## src/rtl/binary_to_bcd_seq.sv

```systemverilog
// Sequential binary-to-BCD converter (double dabble), one input bit per clock.
// Also produces leading-zero blank flags and an overflow flag for the 7-segment display stage.
module binary_to_bcd_seq #(
  parameter int BIN_W  = 16,
  parameter int DIGITS = 5
) (
  input  logic                  clk,
  input  logic                  rst,
  input  logic                  start,
  input  logic [BIN_W-1:0]      bin_in,
  output logic                  busy,
  output logic                  done,
  output logic [4*DIGITS-1:0]   bcd_out,
  output logic [DIGITS-1:0]     blank,
  output logic                  overflow
);

  localparam int CNT_W = $clog2(BIN_W + 1);
  localparam int BCD_W = 4 * DIGITS;

  typedef enum logic [1:0] {IDLE, SHIFT, FINISH} state_t;

  state_t             state_q, state_d;
  logic [CNT_W-1:0]   cnt_q, cnt_d;
  logic [BIN_W-1:0]   bin_q, bin_d;
  logic [BCD_W-1:0]   scratch_q, scratch_d;
  logic               sticky_q, sticky_d;
  logic [BCD_W-1:0]   bcd_q, bcd_d;
  logic [DIGITS-1:0]  blank_q, blank_d;
  logic               ovf_q, ovf_d;
  logic               done_q, done_d;
  logic [BCD_W-1:0]   adjusted;
  logic [DIGITS-1:0]  blankCalc;

  // Add-3 correction on every digit, taken from the pre-shift scratch value
  always_comb begin
    adjusted = scratch_q;
    for (int i = 0; i < DIGITS; i++) begin
      if (scratch_q[4*i +: 4] >= 4'd5)
        adjusted[4*i +: 4] = scratch_q[4*i +: 4] + 4'd3;
    end
  end

  always_comb begin
    blankCalc = '0;
    for (int i = 1; i < DIGITS; i++) begin
      logic allZero;
      allZero = 1'b1;
      for (int j = i; j < DIGITS; j++) begin
        if (scratch_q[4*j +: 4] != 4'd0) allZero = 1'b0;
      end
      blankCalc[i] = allZero;
    end
  end

  always_comb begin
    state_d   = state_q;
    cnt_d     = cnt_q;
    bin_d     = bin_q;
    scratch_d = scratch_q;
    sticky_d  = sticky_q;
    bcd_d     = bcd_q;
    blank_d   = blank_q;
    ovf_d     = ovf_q;
    done_d    = 1'b0;
    case (state_q)
      IDLE: begin
        if (start) begin
          bin_d     = bin_in;
          scratch_d = '0;
          sticky_d  = 1'b0;
          cnt_d     = CNT_W'(BIN_W);
          state_d   = SHIFT;
        end
      end
      SHIFT: begin
        // Bit shifted out of the top digit means the value no longer fits
        scratch_d = {adjusted[BCD_W-2:0], bin_q[BIN_W-1]};
        bin_d     = {bin_q[BIN_W-2:0], 1'b0};
        sticky_d  = sticky_q | adjusted[BCD_W-1];
        cnt_d     = cnt_q - CNT_W'(1);
        if (cnt_q == CNT_W'(1)) state_d = FINISH;
      end
      FINISH: begin
        bcd_d   = scratch_q;
        blank_d = blankCalc;
        ovf_d   = sticky_q;
        done_d  = 1'b1;
        state_d = IDLE;
      end
      default: state_d = IDLE;
    endcase
  end

  always_ff @(posedge clk) begin
    if (rst) begin
      state_q   <= IDLE;
      cnt_q     <= '0;
      bin_q     <= '0;
      scratch_q <= '0;
      sticky_q  <= 1'b0;
      bcd_q     <= '0;
      blank_q   <= {{(DIGITS-1){1'b1}}, 1'b0};
      ovf_q     <= 1'b0;
      done_q    <= 1'b0;
    end else begin
      state_q   <= state_d;
      cnt_q     <= cnt_d;
      bin_q     <= bin_d;
      scratch_q <= scratch_d;
      sticky_q  <= sticky_d;
      bcd_q     <= bcd_d;
      blank_q   <= blank_d;
      ovf_q     <= ovf_d;
      done_q    <= done_d;
    end
  end

  assign busy     = (state_q != IDLE);
  assign done     = done_q;
  assign bcd_out  = bcd_q;
  assign blank    = blank_q;
  assign overflow = ovf_q;

endmodule

```

## config.mk

```make
export PLATFORM = ihp-sg13g2
export DESIGN_NAME = binary_to_bcd_seq
export DESIGN_NICKNAME = d
export VERILOG_FILES = /design/src/rtl/binary_to_bcd_seq.sv
export SDC_FILE = /design/constraint.sdc
export NUM_CORES = 1
export LEC_CHECK = 0
export BUFFER_PORTS_ARGS = -buffer_cell sg13g2_buf_4
export CAP_MARGIN = 0
export CORE_MARGIN = 20
export CORE_UTILIZATION = 45
export CTS_CLUSTER_DIAMETER = 40
export DETAILED_ROUTE_END_ITERATION = 8
export PLACE_DENSITY = 0.75
export SLEW_MARGIN = 20
export SYNTH_ARGS = -nofsm -noshare
export SYNTH_HDL_FRONTEND = slang
export SYNTH_SLANG_ARGS = --single-unit
```

## constraint.sdc

```tcl
create_clock -name clk -period 2.85 [get_ports clk]
set_clock_uncertainty 0.15 [all_clocks]
set_input_delay 0.4275 -clock clk [delete_from_list [all_inputs] [get_ports clk]]
set_output_delay 0.4275 -clock clk [all_outputs]
set_load 0.05 [all_outputs]
```

Yosys cells after proc, flatten, opt, wreduce, memory -nomap -nowiden
Index checks and enable logic that the tools add are counted.
- flip-flop bits (word level): 70
- input bits: 19
- output and inout bits: 28
- word-level logic and storage cells: 62
- $add $sub $neg: 6
- $lt $le $gt $ge: 5
- equality and inequality tests: 5
- mux-type cells: 27
- bitwise gates (word level): 1
- reductions and logical operators: 9
- operator list (cell ; number):
    $pmux W20 S2 ; 1
    $pmux W16 S2 ; 1
    $add A4 B2 Y4 const B ; 5
    $ge A4 B3 Y1 const B ; 5
    $mux W20 ; 1
    $mux W4 ; 5
    $mux W16 ; 1
    $reduce_bool A4 Y1 ; 4
    $mux W1 ; 12
    $pmux W5 S2 ; 1
    $eq A5 B1 Y1 const B ; 1
    $mux W5 ; 1
    $sub A5 B1 Y5 const B ; 1
    $mux W2 ; 2
    $ne A2 B2 Y1 const B ; 2
    $pmux W2 S2 ; 1
    $reduce_and A2 Y1 ; 2
    $reduce_bool A2 Y1 ; 2
    $eq A2 B1 Y1 const B ; 1
    $eq A2 B2 Y1 const B ; 1
    $logic_not A2 Y1 ; 1
    $pmux W1 S2 ; 1
    $or A1 B1 Y1 ; 1

Longest topological paths before layout
Gate-level depths: netlist (run 1).
- depth in word-level cells: 5
- gate-level depth with buffers: 7
- depth with buffers taken out: 4

Worst setup path after synthesis (run 1)
OpenSTA, ideal clock, no wires.
- path kind: input to register
- from: input rst
- to: register bin_q[0]
- library setup time: 0.124 ns
- arrival time: 0.909 ns
- setup slack: 1.667 ns
- stages on the path: 4
- path through: buf_1 -> buf_2 -> buf_1 -> nor2_1
- RTL lines (item ; RTL line ; RTL):
    from (decl) ; 8 ; input logic rst,
    to (signal assigned) ; 109 ; bin_q <= bin_d;
    to (decl) ; 25 ; logic [BIN_W-1:0] bin_q, bin_d;
No word-level cell between the ends.

Worst setup path after layout (run 1)
- from: register state_q[0]
- to: output busy
- longest elaborated chain between the ends: 1
- ends and longest elaborated chain (item ; RTL line ; RTL):
    from (decl) ; 23 ; state_t state_q, state_d;
    from (signal assigned) ; 107 ; state_q <= state_d;
    $reduce_bool A2 Y1 ; 119 ; assign busy = (state_q != IDLE);
    to (decl) ; 11 ; output logic busy,
Every way passes these cells.

==> results.txt, run 1 <==
The flow ran to the end, but the final reports show violations. The checks that failed: fanout limit. In this run the core area contains 30 standard-cell rows. The die is 157 um tall.

Data on the critical path is required at its endpoint by approximately 2300 ps. The standard cell core area is 13,200 um^2. The number of antenna violations at the first check in global routing came out at 0. The starting density of the core came out at 46.6%. The count of cells in the finished layout, fillers not included, comes to 525. The min-delay analysis places its worst path in the category input port to flop.

After layout, the design draws a total of roughly 0.0022 W. The number of hold violations in the final report came out at 0. The number of setup buffers added after CTS is 0.

The Metal2 routed wirelength after detailed routing came out at roughly 6100 um. After detailed routing, the average wire length per cell comes to 20.8 um. The worst register-to-register path begins at state_q[0]$_SDFFE_PP0P_.

The power share of the combinational group is 5.6%. The via-per-instance ratio is 5.54. The peak supply drop came out at 2830 uV. The critical path capture point type is a primary output. The synthesized area per cell is 16.1 um^2.

The number of nets in the final layout came out at 536. For this run, the detailed router's first-pass iteration total came to 4. The register-to-register path setup slack is 1320 ps. The synthesized design contains 70 register bits.

The number of clock buffers added by TritonCTS is 17. The biggest area contributor in the post-synthesis netlist is dfrbpq_1. The leakage power came out at 382 nW. Summed over all nets, the switching power comes to 0.000361 W.

The TritonCTS clock tree is built. Yosys attributes the largest share of cell area to dfrbpq_1 56%, nand2_1 8.5%, o21ai_1 6.5%, a21oi_1 6.1%, nor2_1 4.5%. The wire length after detailed routing is 10,900 um. The number of max-fanout violations in the final report came out at 1. The synthesized cell area is 6140 um^2. The internal power contribution is between 0.0015 and 0.002 W. The die footprint is 24,600 um^2. The count of unresolved DRC violations after routing came out at 0.

The floorplan die width came out at 157 um. The post-route setup TNS came out at 0 ps. The fraction of power spent switching nets came out at 16.4%. The number of warnings printed during yosys synthesis is 1.

The number of hold-repair buffers added at the cts stage came out at 0. In this run the critical register-to-register path is captured at scratch_q[19]$_SDFFE_PP0P_. The number of cells traversed by the worst register-to-register path came out at 6. The data arrival time at the worst-slack endpoint is slightly below 1000 ps.

The portion of the post-synthesis area used by sequential elements is 55.9%. The peak clock frequency supported by timing is 641 MHz. Setup repair after global routing left no endpoint under its margin. Dividing the final minimum period by the clock period gives between 50% and 60%. After synthesis, the largest area contributor takes up 55.9% of total cell area. The path with the worst hold slack has its endpoint at cnt_q[0]$_SDFFE_PP0P_.

The fraction of layout cells with a size suffix above 1 came out at between 10% and 20%. In this run the power density over the cells is 286 nW/um^2. The sum of Metal3 wire segment lengths after detailed routing is ~4600 um.

The level count of the clock H-tree came out at 4. The total I/O pin count is 47. After legalization and detailed placement, the total HPWL measured about 8600 um. The pin count of the biggest net entering global routing is 17. The type of the worst setup path is flop to primary output. The number of slew-limit violations in the final report is 0.

The worst hold path passes through 2 cells. The type of element launching the critical path is a flop. The number of nets with antenna violations after routing came out at 0. The cell with the most instances after synthesis is nand2_1. The startpoint of the worst hold path is rst. Once the clock tree was built, the resizer swapped 0 gates to a different size. The top fanout value on the critical path came out at 8.

Tap insertion was completed with 0 tapcells. The number of global-route vias before repair is 2,929. Summed over all nets, wire length on Metal4 after detailed routing comes to about 210 um. The leading register cell type out of synthesis is dfrbpq_1. The count of endpoints failing setup in the final report is 0.

In this run the clock root is driven by a buf_4. Input and output buffers added on the ports amount to between 40 and 50. The CTS sink count is 70. The relative slew slack is 85.0%. The growth of design area from synthesis to finish is 25.5%. The number of diodes came out at 0. The transition time of the tightest slew-check pin came out at 376 ps. The worst path needs 1560 ps of the cycle, external delays included. Global routing finished with a remaining overflow of 0. Synthesis instantiated 28 different standard cells from the library. The global-route wire length before repair came out at 17,600 um. The fraction of power consumed by sequential logic came out at 62.4%.

Counting along the longest clock path gives a buffer depth of 2. After clock tree synthesis, the clock-pin slew on the worst setup and hold paths is 30 ps. Of the total power, the clock network draws 32.0%. Detailed routing inserted a total of 2,911 vias.

The placer's final routability congestion estimate came out at 0.485. The first routing iteration left 124 violations. Including well taps, the total number of placed cells is 498. The total track usage came out at 6.25%. The synthesized instance count came out at 381. The clock latency at the later pin of the worst-skew pair came out at 330 ps. Sorting the synthesized cells by how often they occur yields 72 x nand2_1, 70 x dfrbpq_1, 44 x o21ai_1. Max-cap violations in this run came to 0.
==> cell families after synthesis <==
| logic type | Yosys count | synth area share (%) |
|---|---|---|
| DFF | 70 | 55.9 |
| xor gates and xnor gates | 7 | 1.66 |
| and+or+nand+nor | 157 | 20.5 |
| other | 2 | 0.237 |
| buffers and inverters | 39 | 5.15 |
| AOI/OAI and AO/OA | 106 | 16.6 |
==> worst max-delay path by stage <==
stage,from,to,depth (start not counted)
6_report,state_q[0]$_SDFFE_PP0P_,busy,4
5_1_grt,state_q[0]$_SDFFE_PP0P_,scratch_q[19]$_SDFFE_PP0P_,6
4_1_cts,state_q[0]$_SDFFE_PP0P_,busy,4
3_5_place_dp,start,scratch_q[19]$_SDFFE_PP0P_,6
3_3_place_gp,start,scratch_q[15]$_SDFFE_PP0P_,6
2_1_floorplan,rst,bin_q[0]$_SDFFE_PP0P_,4
==> power groups by stage <==
| stage | sequential (W) | combinational (W) | clock, W |
|---|---|---|---|
| finish | 0.00137 | 0.000123 | 0.000705 |
| CTS | 0.00137 | 0.000122 | 0.000717 |
| global placement | 0.00138 | 0.000119 | 0 |
| detailed placement | 0.00138 | 0.000121 | 0 |
| floorplan | 0.00138 | 0.0000872 | 0 |
| global route | 0.00137 | 0.000139 | 0.000753 |
==> sequential cells by signal, summed over array words and instances, names as in the netlist <==
| name | cells |
|---|---|
| state_q | 2 |
| cnt_q | 5 |
| overflow | 1 |
| blank | 4 |
| sticky_q | 1 |
| bcd_out | 20 |
| bin_q | 16 |
| done | 1 |
| scratch_q | 20 |
==> layout by cell type, fill, tap and decap left out <==
master / instances
nand2_1: 72
dfrbpq_1: 70
tiehi: 70
buf_4: 46
o21ai_1: 44
a21oi_1: 41
nor2_1: 38
buf_1: 27
inv_1: 24
a22oi_1: 16
buf_8: 16
or2_1: 9
nand3_1: 9
nor4_1: 8
nor3_1: 8
xor2_1: 7
a221oi_1: 5
nand2b_1: 4
and2_1: 3
nor2b_2: 1
inv_2: 1
nand3b_1: 1
and3_1: 1
nand4_1: 1
nand2_2: 1
or3_1: 1
tielo: 1
==> worst max-delay path: stages (launching register included) <==
cell	delay (ps)
dfrbpq_1	170
buf_1	150
nor2_1	160
inv_1	60
buf_4	110
==> layout make-up <==
type                       instances  area (um^2)
clock inverter                    10         54.4
clock buffer                      17          392
sequential                        70         3430
timing repair buffer              72          849
multi-input combinational        270         2380
inverter                          15         83.5
fill                             715         5470
tie                               71          515
==> per-stage QoR <==
stage          area, um^2  worst slack [ps]  hold slack, ps  util, %
2_1_floorplan        6640              1670             113        -
3_3_place_gp         7250              1210             117     55.1
3_5_place_dp         7250              1170             124     55.1
4_1_cts              7700              1280            98.8     58.5
5_1_grt              7700              1190            90.5     58.5
6_report             7700              1290             105     58.5
==> metal layers <==
metal   part of all wire, %  track usage (%)  vias to the layer above
Metal1                    -                -                     1565
Metal2                   56             16.3                     1308
Metal3                   42             9.54                       38
Metal4                  1.9                0                        0
Metal5                    0                0                        -
No activity file was read; power rests on OpenSTA's default activity.
==> run 2, diff against run 1 <==
Settings changed: ABC_AREA from default to 1, PLACE_DENSITY 0.75 to 0.76.
Clock period 2.85 ns to 1.5 ns, I/O delays scaled along.
==> run 2 against run 1 <==
First-iteration DRC count grew 25%. Global-route usage is 0.22 points higher. Combinational power grew 110%. Critical path depth up 3. Non-clock buffer count is 17 higher. Die area shrank 2.9%. The flow still finishes with violations (fanout limit). Largest power group unchanged. Count of clock-buffer cells in the layout stayed put. Wire length down 3.5%. Total power increased by 91%. Hold slack got worse by 80 ps.
==> results.txt, run 2 <==
The register-to-register path setup slack is 220 ps. The min-delay analysis places its worst path in the category input port to flop. The internal power contribution came out at roughly 0.0035 W. At the worst endpoint, the required time is 1540 ps. The number of warnings printed during yosys synthesis came out at 1. After synthesis, the cell types taking the most area are dfrbpq_1 58%, nand2_1 11%, o21ai_1 7.1%, a21oi_1 6.8%, inv_1 3.4%.

Setup repair after global routing left no endpoint under its margin. The standard cell core area is 12,500 um^2. The number of max-fanout violations in the final report is 1.

The synthesized design devotes to its leading area cell type 58.2% of total area. The post-route setup TNS came out at 0 ps. In this run the vertical extent of the chip is 154 um. Synthesis produced a netlist whose cell count is 372. Of all nets on the critical path, the largest fanout is 8. The die is 154 um wide. The wire length after detailed routing came out at 10,600 um. The level count of the clock H-tree came out at 4. The number of port buffers is 45.

The number of diodes is 0. The maximum buffer depth of the clock tree is 2. In this design, the critical path's most frequently occurring cell is nor2_2. The worst-case IR drop observed on VDD is 5190 uV. The leading cell type in the layout, fill and taps excluded is nand2_1. The fraction of power consumed by sequential logic came out at 62.0%. In the synthesized netlist the dominant register cell turns out to be dfrbpq_1. The setup slack after placement came out at 196 ps. The wire length per cell after detailed routing is 19.5 um. Data arrives at the worst endpoint at ~1300 ps.

TritonCTS built the clock tree. The slowest stage of the critical path belongs to the cell dfrbpq_1. The signal on the critical path passes through inv_2, nor2_2, inv_1, nor2_2, buf_1, nand3_1, o21ai_1.

The library cells used most frequently in the layout, excluding fill and tap cells, are 91 x nand2_1, 70 x dfrbpq_1, 70 x tiehi. Across the run, the number of max-cap violations was 0. Across the placement rows, the number of tap cells is 0. The number of hold violations in the final report is 0. The count of unresolved DRC violations after routing is 0. The first detailed-routing pass took 7 iterations. The number of global-route vias before repair is between 2k and 3k. The number of instances in the placed design is between 400 and 500. Cells fill 62.3% of the core in the end. The clock slew at the register clock pins of the worst setup and hold paths came out at 30 ps.

The number of hold-repair buffers added at the cts stage is 16. For the finished layout, the period the worst path requires is 1280 ps. At the end of the flow, the number of nets in the layout was around 550.

The worst setup path is launched from a flop. The routed layout has 2,825 vias. The number of gates resized after CTS was 0.

The critical path starts at state_q[0]$_SDFFE_PP0P_. The cell area that synthesis handed to floorplanning was 5890 um^2. The setup fix buffers added after clock tree synthesis is 0. The final standard cell count with taps included and fillers excluded came out at 540. The delay of the slowest cell on the worst path came out at about 210 ps.

In this run the worst setup path terminates at scratch_q[12]$_SDFFE_PP0P_. The commonest cells after synthesis are 91 x nand2_1, 70 x dfrbpq_1, 46 x o21ai_1. The starting density of the core is between 40% and 50%. The power share of the combinational group came out at 6.2%. The count of fill cells added during filler insertion came out at 638. The clock network accounts for 31.8% of the total power. The clock latency at the later pin of the worst-skew pair is 330 ps. STA classifies the critical path endpoint as a flop. The run finished, with violations left. The relative slew slack is about nine tenths. After floorplanning, the core was divided into 29 placement rows.

The via-per-instance ratio is between 5 and 6. The fraction of layout cells with a size suffix above 1 is 13.1%. In this run, distinct cell masters in the synthesized netlist total 23. The global-route wire length before repair is 17,400 um. In this run the remaining antenna-violating nets after routing total 0. The fraction of power spent switching nets is between 15 and 20%. For this design the ratio of total power to cell area is 538 nW/um^2.

The total track usage came out at 6.47%. The number of slew-limit violations in the final report is 0. The peak clock frequency supported by timing is around 780 MHz. The number of cells traversed by the worst register-to-register path is 7.

The startpoint identified for the worst register-to-register timing path is state_q[0]$_SDFFE_PP0P_. After legalization and detailed placement, the total HPWL measured 8000 um. The type of the worst setup path is flop to flop. The growth of design area from synthesis to finish came out at 32.4%. The synthesized area per cell is 15.8 um^2. The final reports fail on fanout limit.

The flip-flop and latch area is 3430 um^2. The CTS sink count is 70. For the pin with the worst max-slew slack, the measured transition is 246 ps. The placer's final routability congestion estimate came out at 0.484. The die covers 23,900 um^2. In the post-synthesis netlist, the cell with the most instances is nand2_1. The biggest area contributor in the post-synthesis netlist is dfrbpq_1. The total clock buffers created by CTS is 17. The net switching power of the design came out at a little under 0.0007 W.

The number of register bits inferred by synthesis came out at 70. The portion of the clock cycle consumed by the worst path in the final layout is between 80% and 90%. The leakage power came out at 344 nW. The first-iteration detailed-routing DRC count is 155. The area of the multi-input gates came out at just over 2000 um^2. The number of antenna violations at the first check in global routing is 0. The portion of the post-synthesis area used by sequential elements is 58.2%. The pin count of the biggest net entering global routing is 17. The clock root buffer is buf_4.

The total I/O pin count came out at 47. The overflow left after global routing came out at 0. The final worst setup slack came out at 220 ps. The endpoint of the lowest-slack register-to-register path is scratch_q[12]$_SDFFE_PP0P_. The count of endpoints failing setup in the final report is 0.
## run 2: worst max-delay path: cells and delay by family, from the launching register on
family	cells	cell delay, ps
simple gates	3	400
flops	1	210
buf+inv	3	310
compound gates	1	60
## run 2: worst min-delay path by stage
stage / from / endpoint / slack [ps] / cells after the start
2_1_floorplan: bin_q[9]$_SDFFE_PP0P_ / bin_q[10]$_SDFFE_PP0P_ / 120 / 2
6_report: bin_in[15] / bin_q[15]$_SDFFE_PP0P_ / 20 / 3
3_5_place_dp: bin_q[1]$_SDFFE_PP0P_ / bin_q[2]$_SDFFE_PP0P_ / 130 / 2
5_1_grt: bin_in[15] / bin_q[15]$_SDFFE_PP0P_ / 30 / 3
4_1_cts: bin_in[15] / bin_q[15]$_SDFFE_PP0P_ / 10 / 3
3_3_place_gp: bin_q[6]$_SDFFE_PP0P_ / bin_q[7]$_SDFFE_PP0P_ / 130 / 2
## run 2: layout make-up
cell class	count	share of cell area [%]
clock inverter	10	0.697
tie	71	6.60
clock buffer	17	5.02
multi-input combinational	243	26.6
timing repair buffer	89	14.3
sequential	70	43.9
inverter	40	2.86
## run 2: power groups by stage
stage	Sequential, W	Clock [W]	Combinational, W
after floorplan	0.00264	0	0.000138
after global placement	0.00263	0	0.000227
after detailed placement	0.00263	0	0.000231
after CTS	0.00260	0.00137	0.000259
after global routing	0.00260	0.00145	0.000292
final	0.00260	0.00133	0.000262
## run 2: layer usage
layer,wire length [um],up-vias,share of wire (%),global-route usage [%]
Metal5,38,-,0.36,0
Metal4,288,4,2.7,0
Metal3,4360,56,41,9.63
Metal2,5860,1212,56,17.2
Metal1,-,1553,-,-
## run 2: cells by family after synthesis
kind of cell / Yosys count / synth area share [%]
flops: 70 / 58.2
buf+inv: 57 / 6.40
simple gates: 137 / 18.3
compound gates: 105 / 16.6
xor+xnor: 1 / 0.246
other cells: 2 / 0.246
## run 2: metrics by stage
step	power [W]	hold slack (ps)	instance area [um^2]
floorplan	0.00278	118	6400
global placement	0.00285	130	7100
detailed placement	0.00286	131	7100
CTS	0.00423	9.50	7810
global route	0.00434	25.3	7810
finish	0.00420	24.7	7810
==> run 3, diff against run 2 <==
Clock period 1.5 ns to 1.28 ns, I/O delays scaled along.
==> run 3 against run 2 <==
Non-clock buffer count increased by 6. The flow still finishes with violations (fanout limit). Die area unchanged. Sequential cell count unchanged. Clock power increased by 20%. Critical path depth unchanged. Wire length increased by 5.6%. Final cell count increased by 1.1%. Highest routed layer unchanged. Global-route usage increased by 0.22 points. Maximum frequency increased by 9.1%. Count of clock-buffer cells in the layout unchanged. Largest cell class unchanged. Largest power group unchanged. Combinational power increased by 21%.
==> results.txt, run 3 (same netlist as run 2, synthesis figures left out) <==
In this run, the number of DRC markers left after iteration 0 of detailed routing was 175. The area growth from synthesis to layout is 33.5%. The total area inside the core boundary comes to roughly 13,000 um^2.

The peak supply drop is between 7000 and 8000 uV. TritonCTS built the clock tree. The number of slew-limit violations in the final report is 0. The number of nets in the final layout came out at 557.

The overflow left after global routing came out at 0. The setup fix buffers added after clock tree synthesis came out at 0. In the final layout, the share of cells above drive strength 1 is 13.7%. The peak clock frequency supported by timing came out at 852 MHz. The leakage power came out at approximately 340 nW. The transition time of the tightest slew-check pin came out at 196 ps. The clock latency at the later pin of the worst-skew pair is roughly 340 ps. The final worst setup slack came out at 106 ps.

The top cell types in the final layout, fill and taps aside, are 91 x nand2_1, 70 x dfrbpq_1, 70 x tiehi. For this configuration, the core starts out at a cell density of 47.1%. Setup repair after global routing left no endpoint under its margin. CTS saw 70 sinks. The die span in y is 154 um.

The checks that failed: fanout limit. The worst hold path class is input port to flop. The count of unresolved DRC violations after routing came out at 0. Entering global routing, the biggest net connects 17 pins. The number of nets with antenna violations after routing is 0. The number of diodes came out at 0. The count of endpoints failing setup in the final report came out at 0. Across the placement rows, the number of tap cells is 0. The HPWL after detailed placement came out at 8240 um. The floorplan has 29 rows. The number of vias in the routed layout came out at ~2.9k. The data arrival time at the worst-slack endpoint came out at between 1000 and 1500 ps. After detailed routing, the average wire length per cell comes to 20.4 um.

The setup slack after placement came out at around 70 ps. The clock slew at the register clock pins of the worst setup and hold paths is 30 ps. The root buffer cell chosen for the clock tree is buf_4. The worst setup path is of the flop to flop kind.

Before antenna repair, the detailed router went through 4 iterations. The count of buffers added on input and output ports is between 40 and 50. The number of antenna violations at the first check in global routing came out at 0.

Pin placement for this block handled 47 I/O pins. The area of the multi-input gates came out at 2070 um^2. The run finished, with violations left. The number of hold violations in the final report is 0. The max-capacitance violation count is 0.

STA classifies the critical path startpoint as a flop. The power per cell area is 630 nW/um^2. The count of fill cells added during filler insertion came out at approximately 640. The maximum buffer depth of the clock tree came out at 2. For the worst setup path, the data required time is 1340 ps.

The number of global-route vias before repair is 2,898. The floorplan die width is 154 um. The floorplan step defined a die boundary enclosing 23,900 um^2. The relative slew slack is a little over 90%.

STA classifies the critical path endpoint as a flop. The total track usage came out at approximately 6.7%. Summing internal, switching and leakage power gives 0.00495 W. The H-tree was split into 4 levels. The number of max-fanout violations in the final report was 1. The top fanout value on the critical path came out at 8.

The post-route setup TNS came out at 0 ps. Using the TritonRoute via totals, the vias-per-cell ratio works out to about 5.4. Routability-driven placement finished with a final weighted congestion of 0.478. The wire length after detailed routing came out at 11,100 um.

The leading cell type in the layout, fill and taps excluded is nand2_1. The clock period could shrink to 1170 ps. The worst path uses 91.7% of the clock period. The number of clock buffers added by TritonCTS is 17. Registers take 3430 um^2.

The global-route wire length before repair is 18,000 um.
==> run 3: cell count changes in the layout (fill, tap and decap cells not counted), sizes merged <==
cell,previous run,this run
dlygate4sd3,16,17
buf,90,95
==> run 3: metal layers <==
metal	routed length (um)	GRT usage [%]	part of all wire [%]
Metal5	2	0	0.018
Metal3	4510	9.40	40
Metal4	409	0.212	3.7
Metal2	6230	18.3	56
==> run 3: cell type report <==
type                       instances  area share (%)
clock buffer                      17            4.98
clock inverter                    10           0.692
inverter                          40            2.86
multi-input combinational        243            26.4
sequential                        70            43.6
tie                               71            6.55
timing repair buffer              95            15.0
==> run 3: worst max-delay path: stages (launching register included) <==
cell	delay (ps)
dfrbpq_1	210
inv_2	60
nor2_2	60
inv_1	40
nor2_2	140
buf_1	200
nand3_1	130
o21ai_1	50
==> run 3: power by group <==
| group | switching [W] | total (W) | internal, W |
|---|---|---|---|
| clock network | 0.000623 | 0.00159 | 0.000965 |
| registers | 0.0000261 | 0.00305 | 0.00302 |
| logic | 0.000187 | 0.000316 | 0.000129 |
| total | 0.000836 | 0.00495 | 0.00412 |
==> run 3: what timing repair did <==
item                                   CTS  global route
hold buffers                            17             0
endpoints found under the hold margin   17             0
gates resized for setup                  0             2
setup endpoints to repair                0             4
==> run 3: stage by stage <==
stage          util (%)  area [um^2]  hold WS [ps]  cells
2_1_floorplan         -         6400           118    441
3_3_place_gp       57.0         7140           129    502
3_5_place_dp       57.0         7140           136    502
4_1_cts            62.8         7860          6.20    546
5_1_grt            62.8         7870          31.2    546
6_report           62.8         7870          38.7    546
==> run 3: worst paths after layout <==
path | end | start | cells past startpoint | slack, ps
setup / recovery | scratch_q[16]$_SDFFE_PP0P_ | state_q[0]$_SDFFE_PP0P_ | 7 | 110
setup reg to reg | scratch_q[16]$_SDFFE_PP0P_ | state_q[0]$_SDFFE_PP0P_ | 7 | 110
hold reg to reg | bcd_out[13]$_SDFFE_PP0P_ | bcd_out[13]$_SDFFE_PP0P_ | 2 | 140
hold / removal | bin_q[9]$_SDFFE_PP0P_ | start | 5 | 40
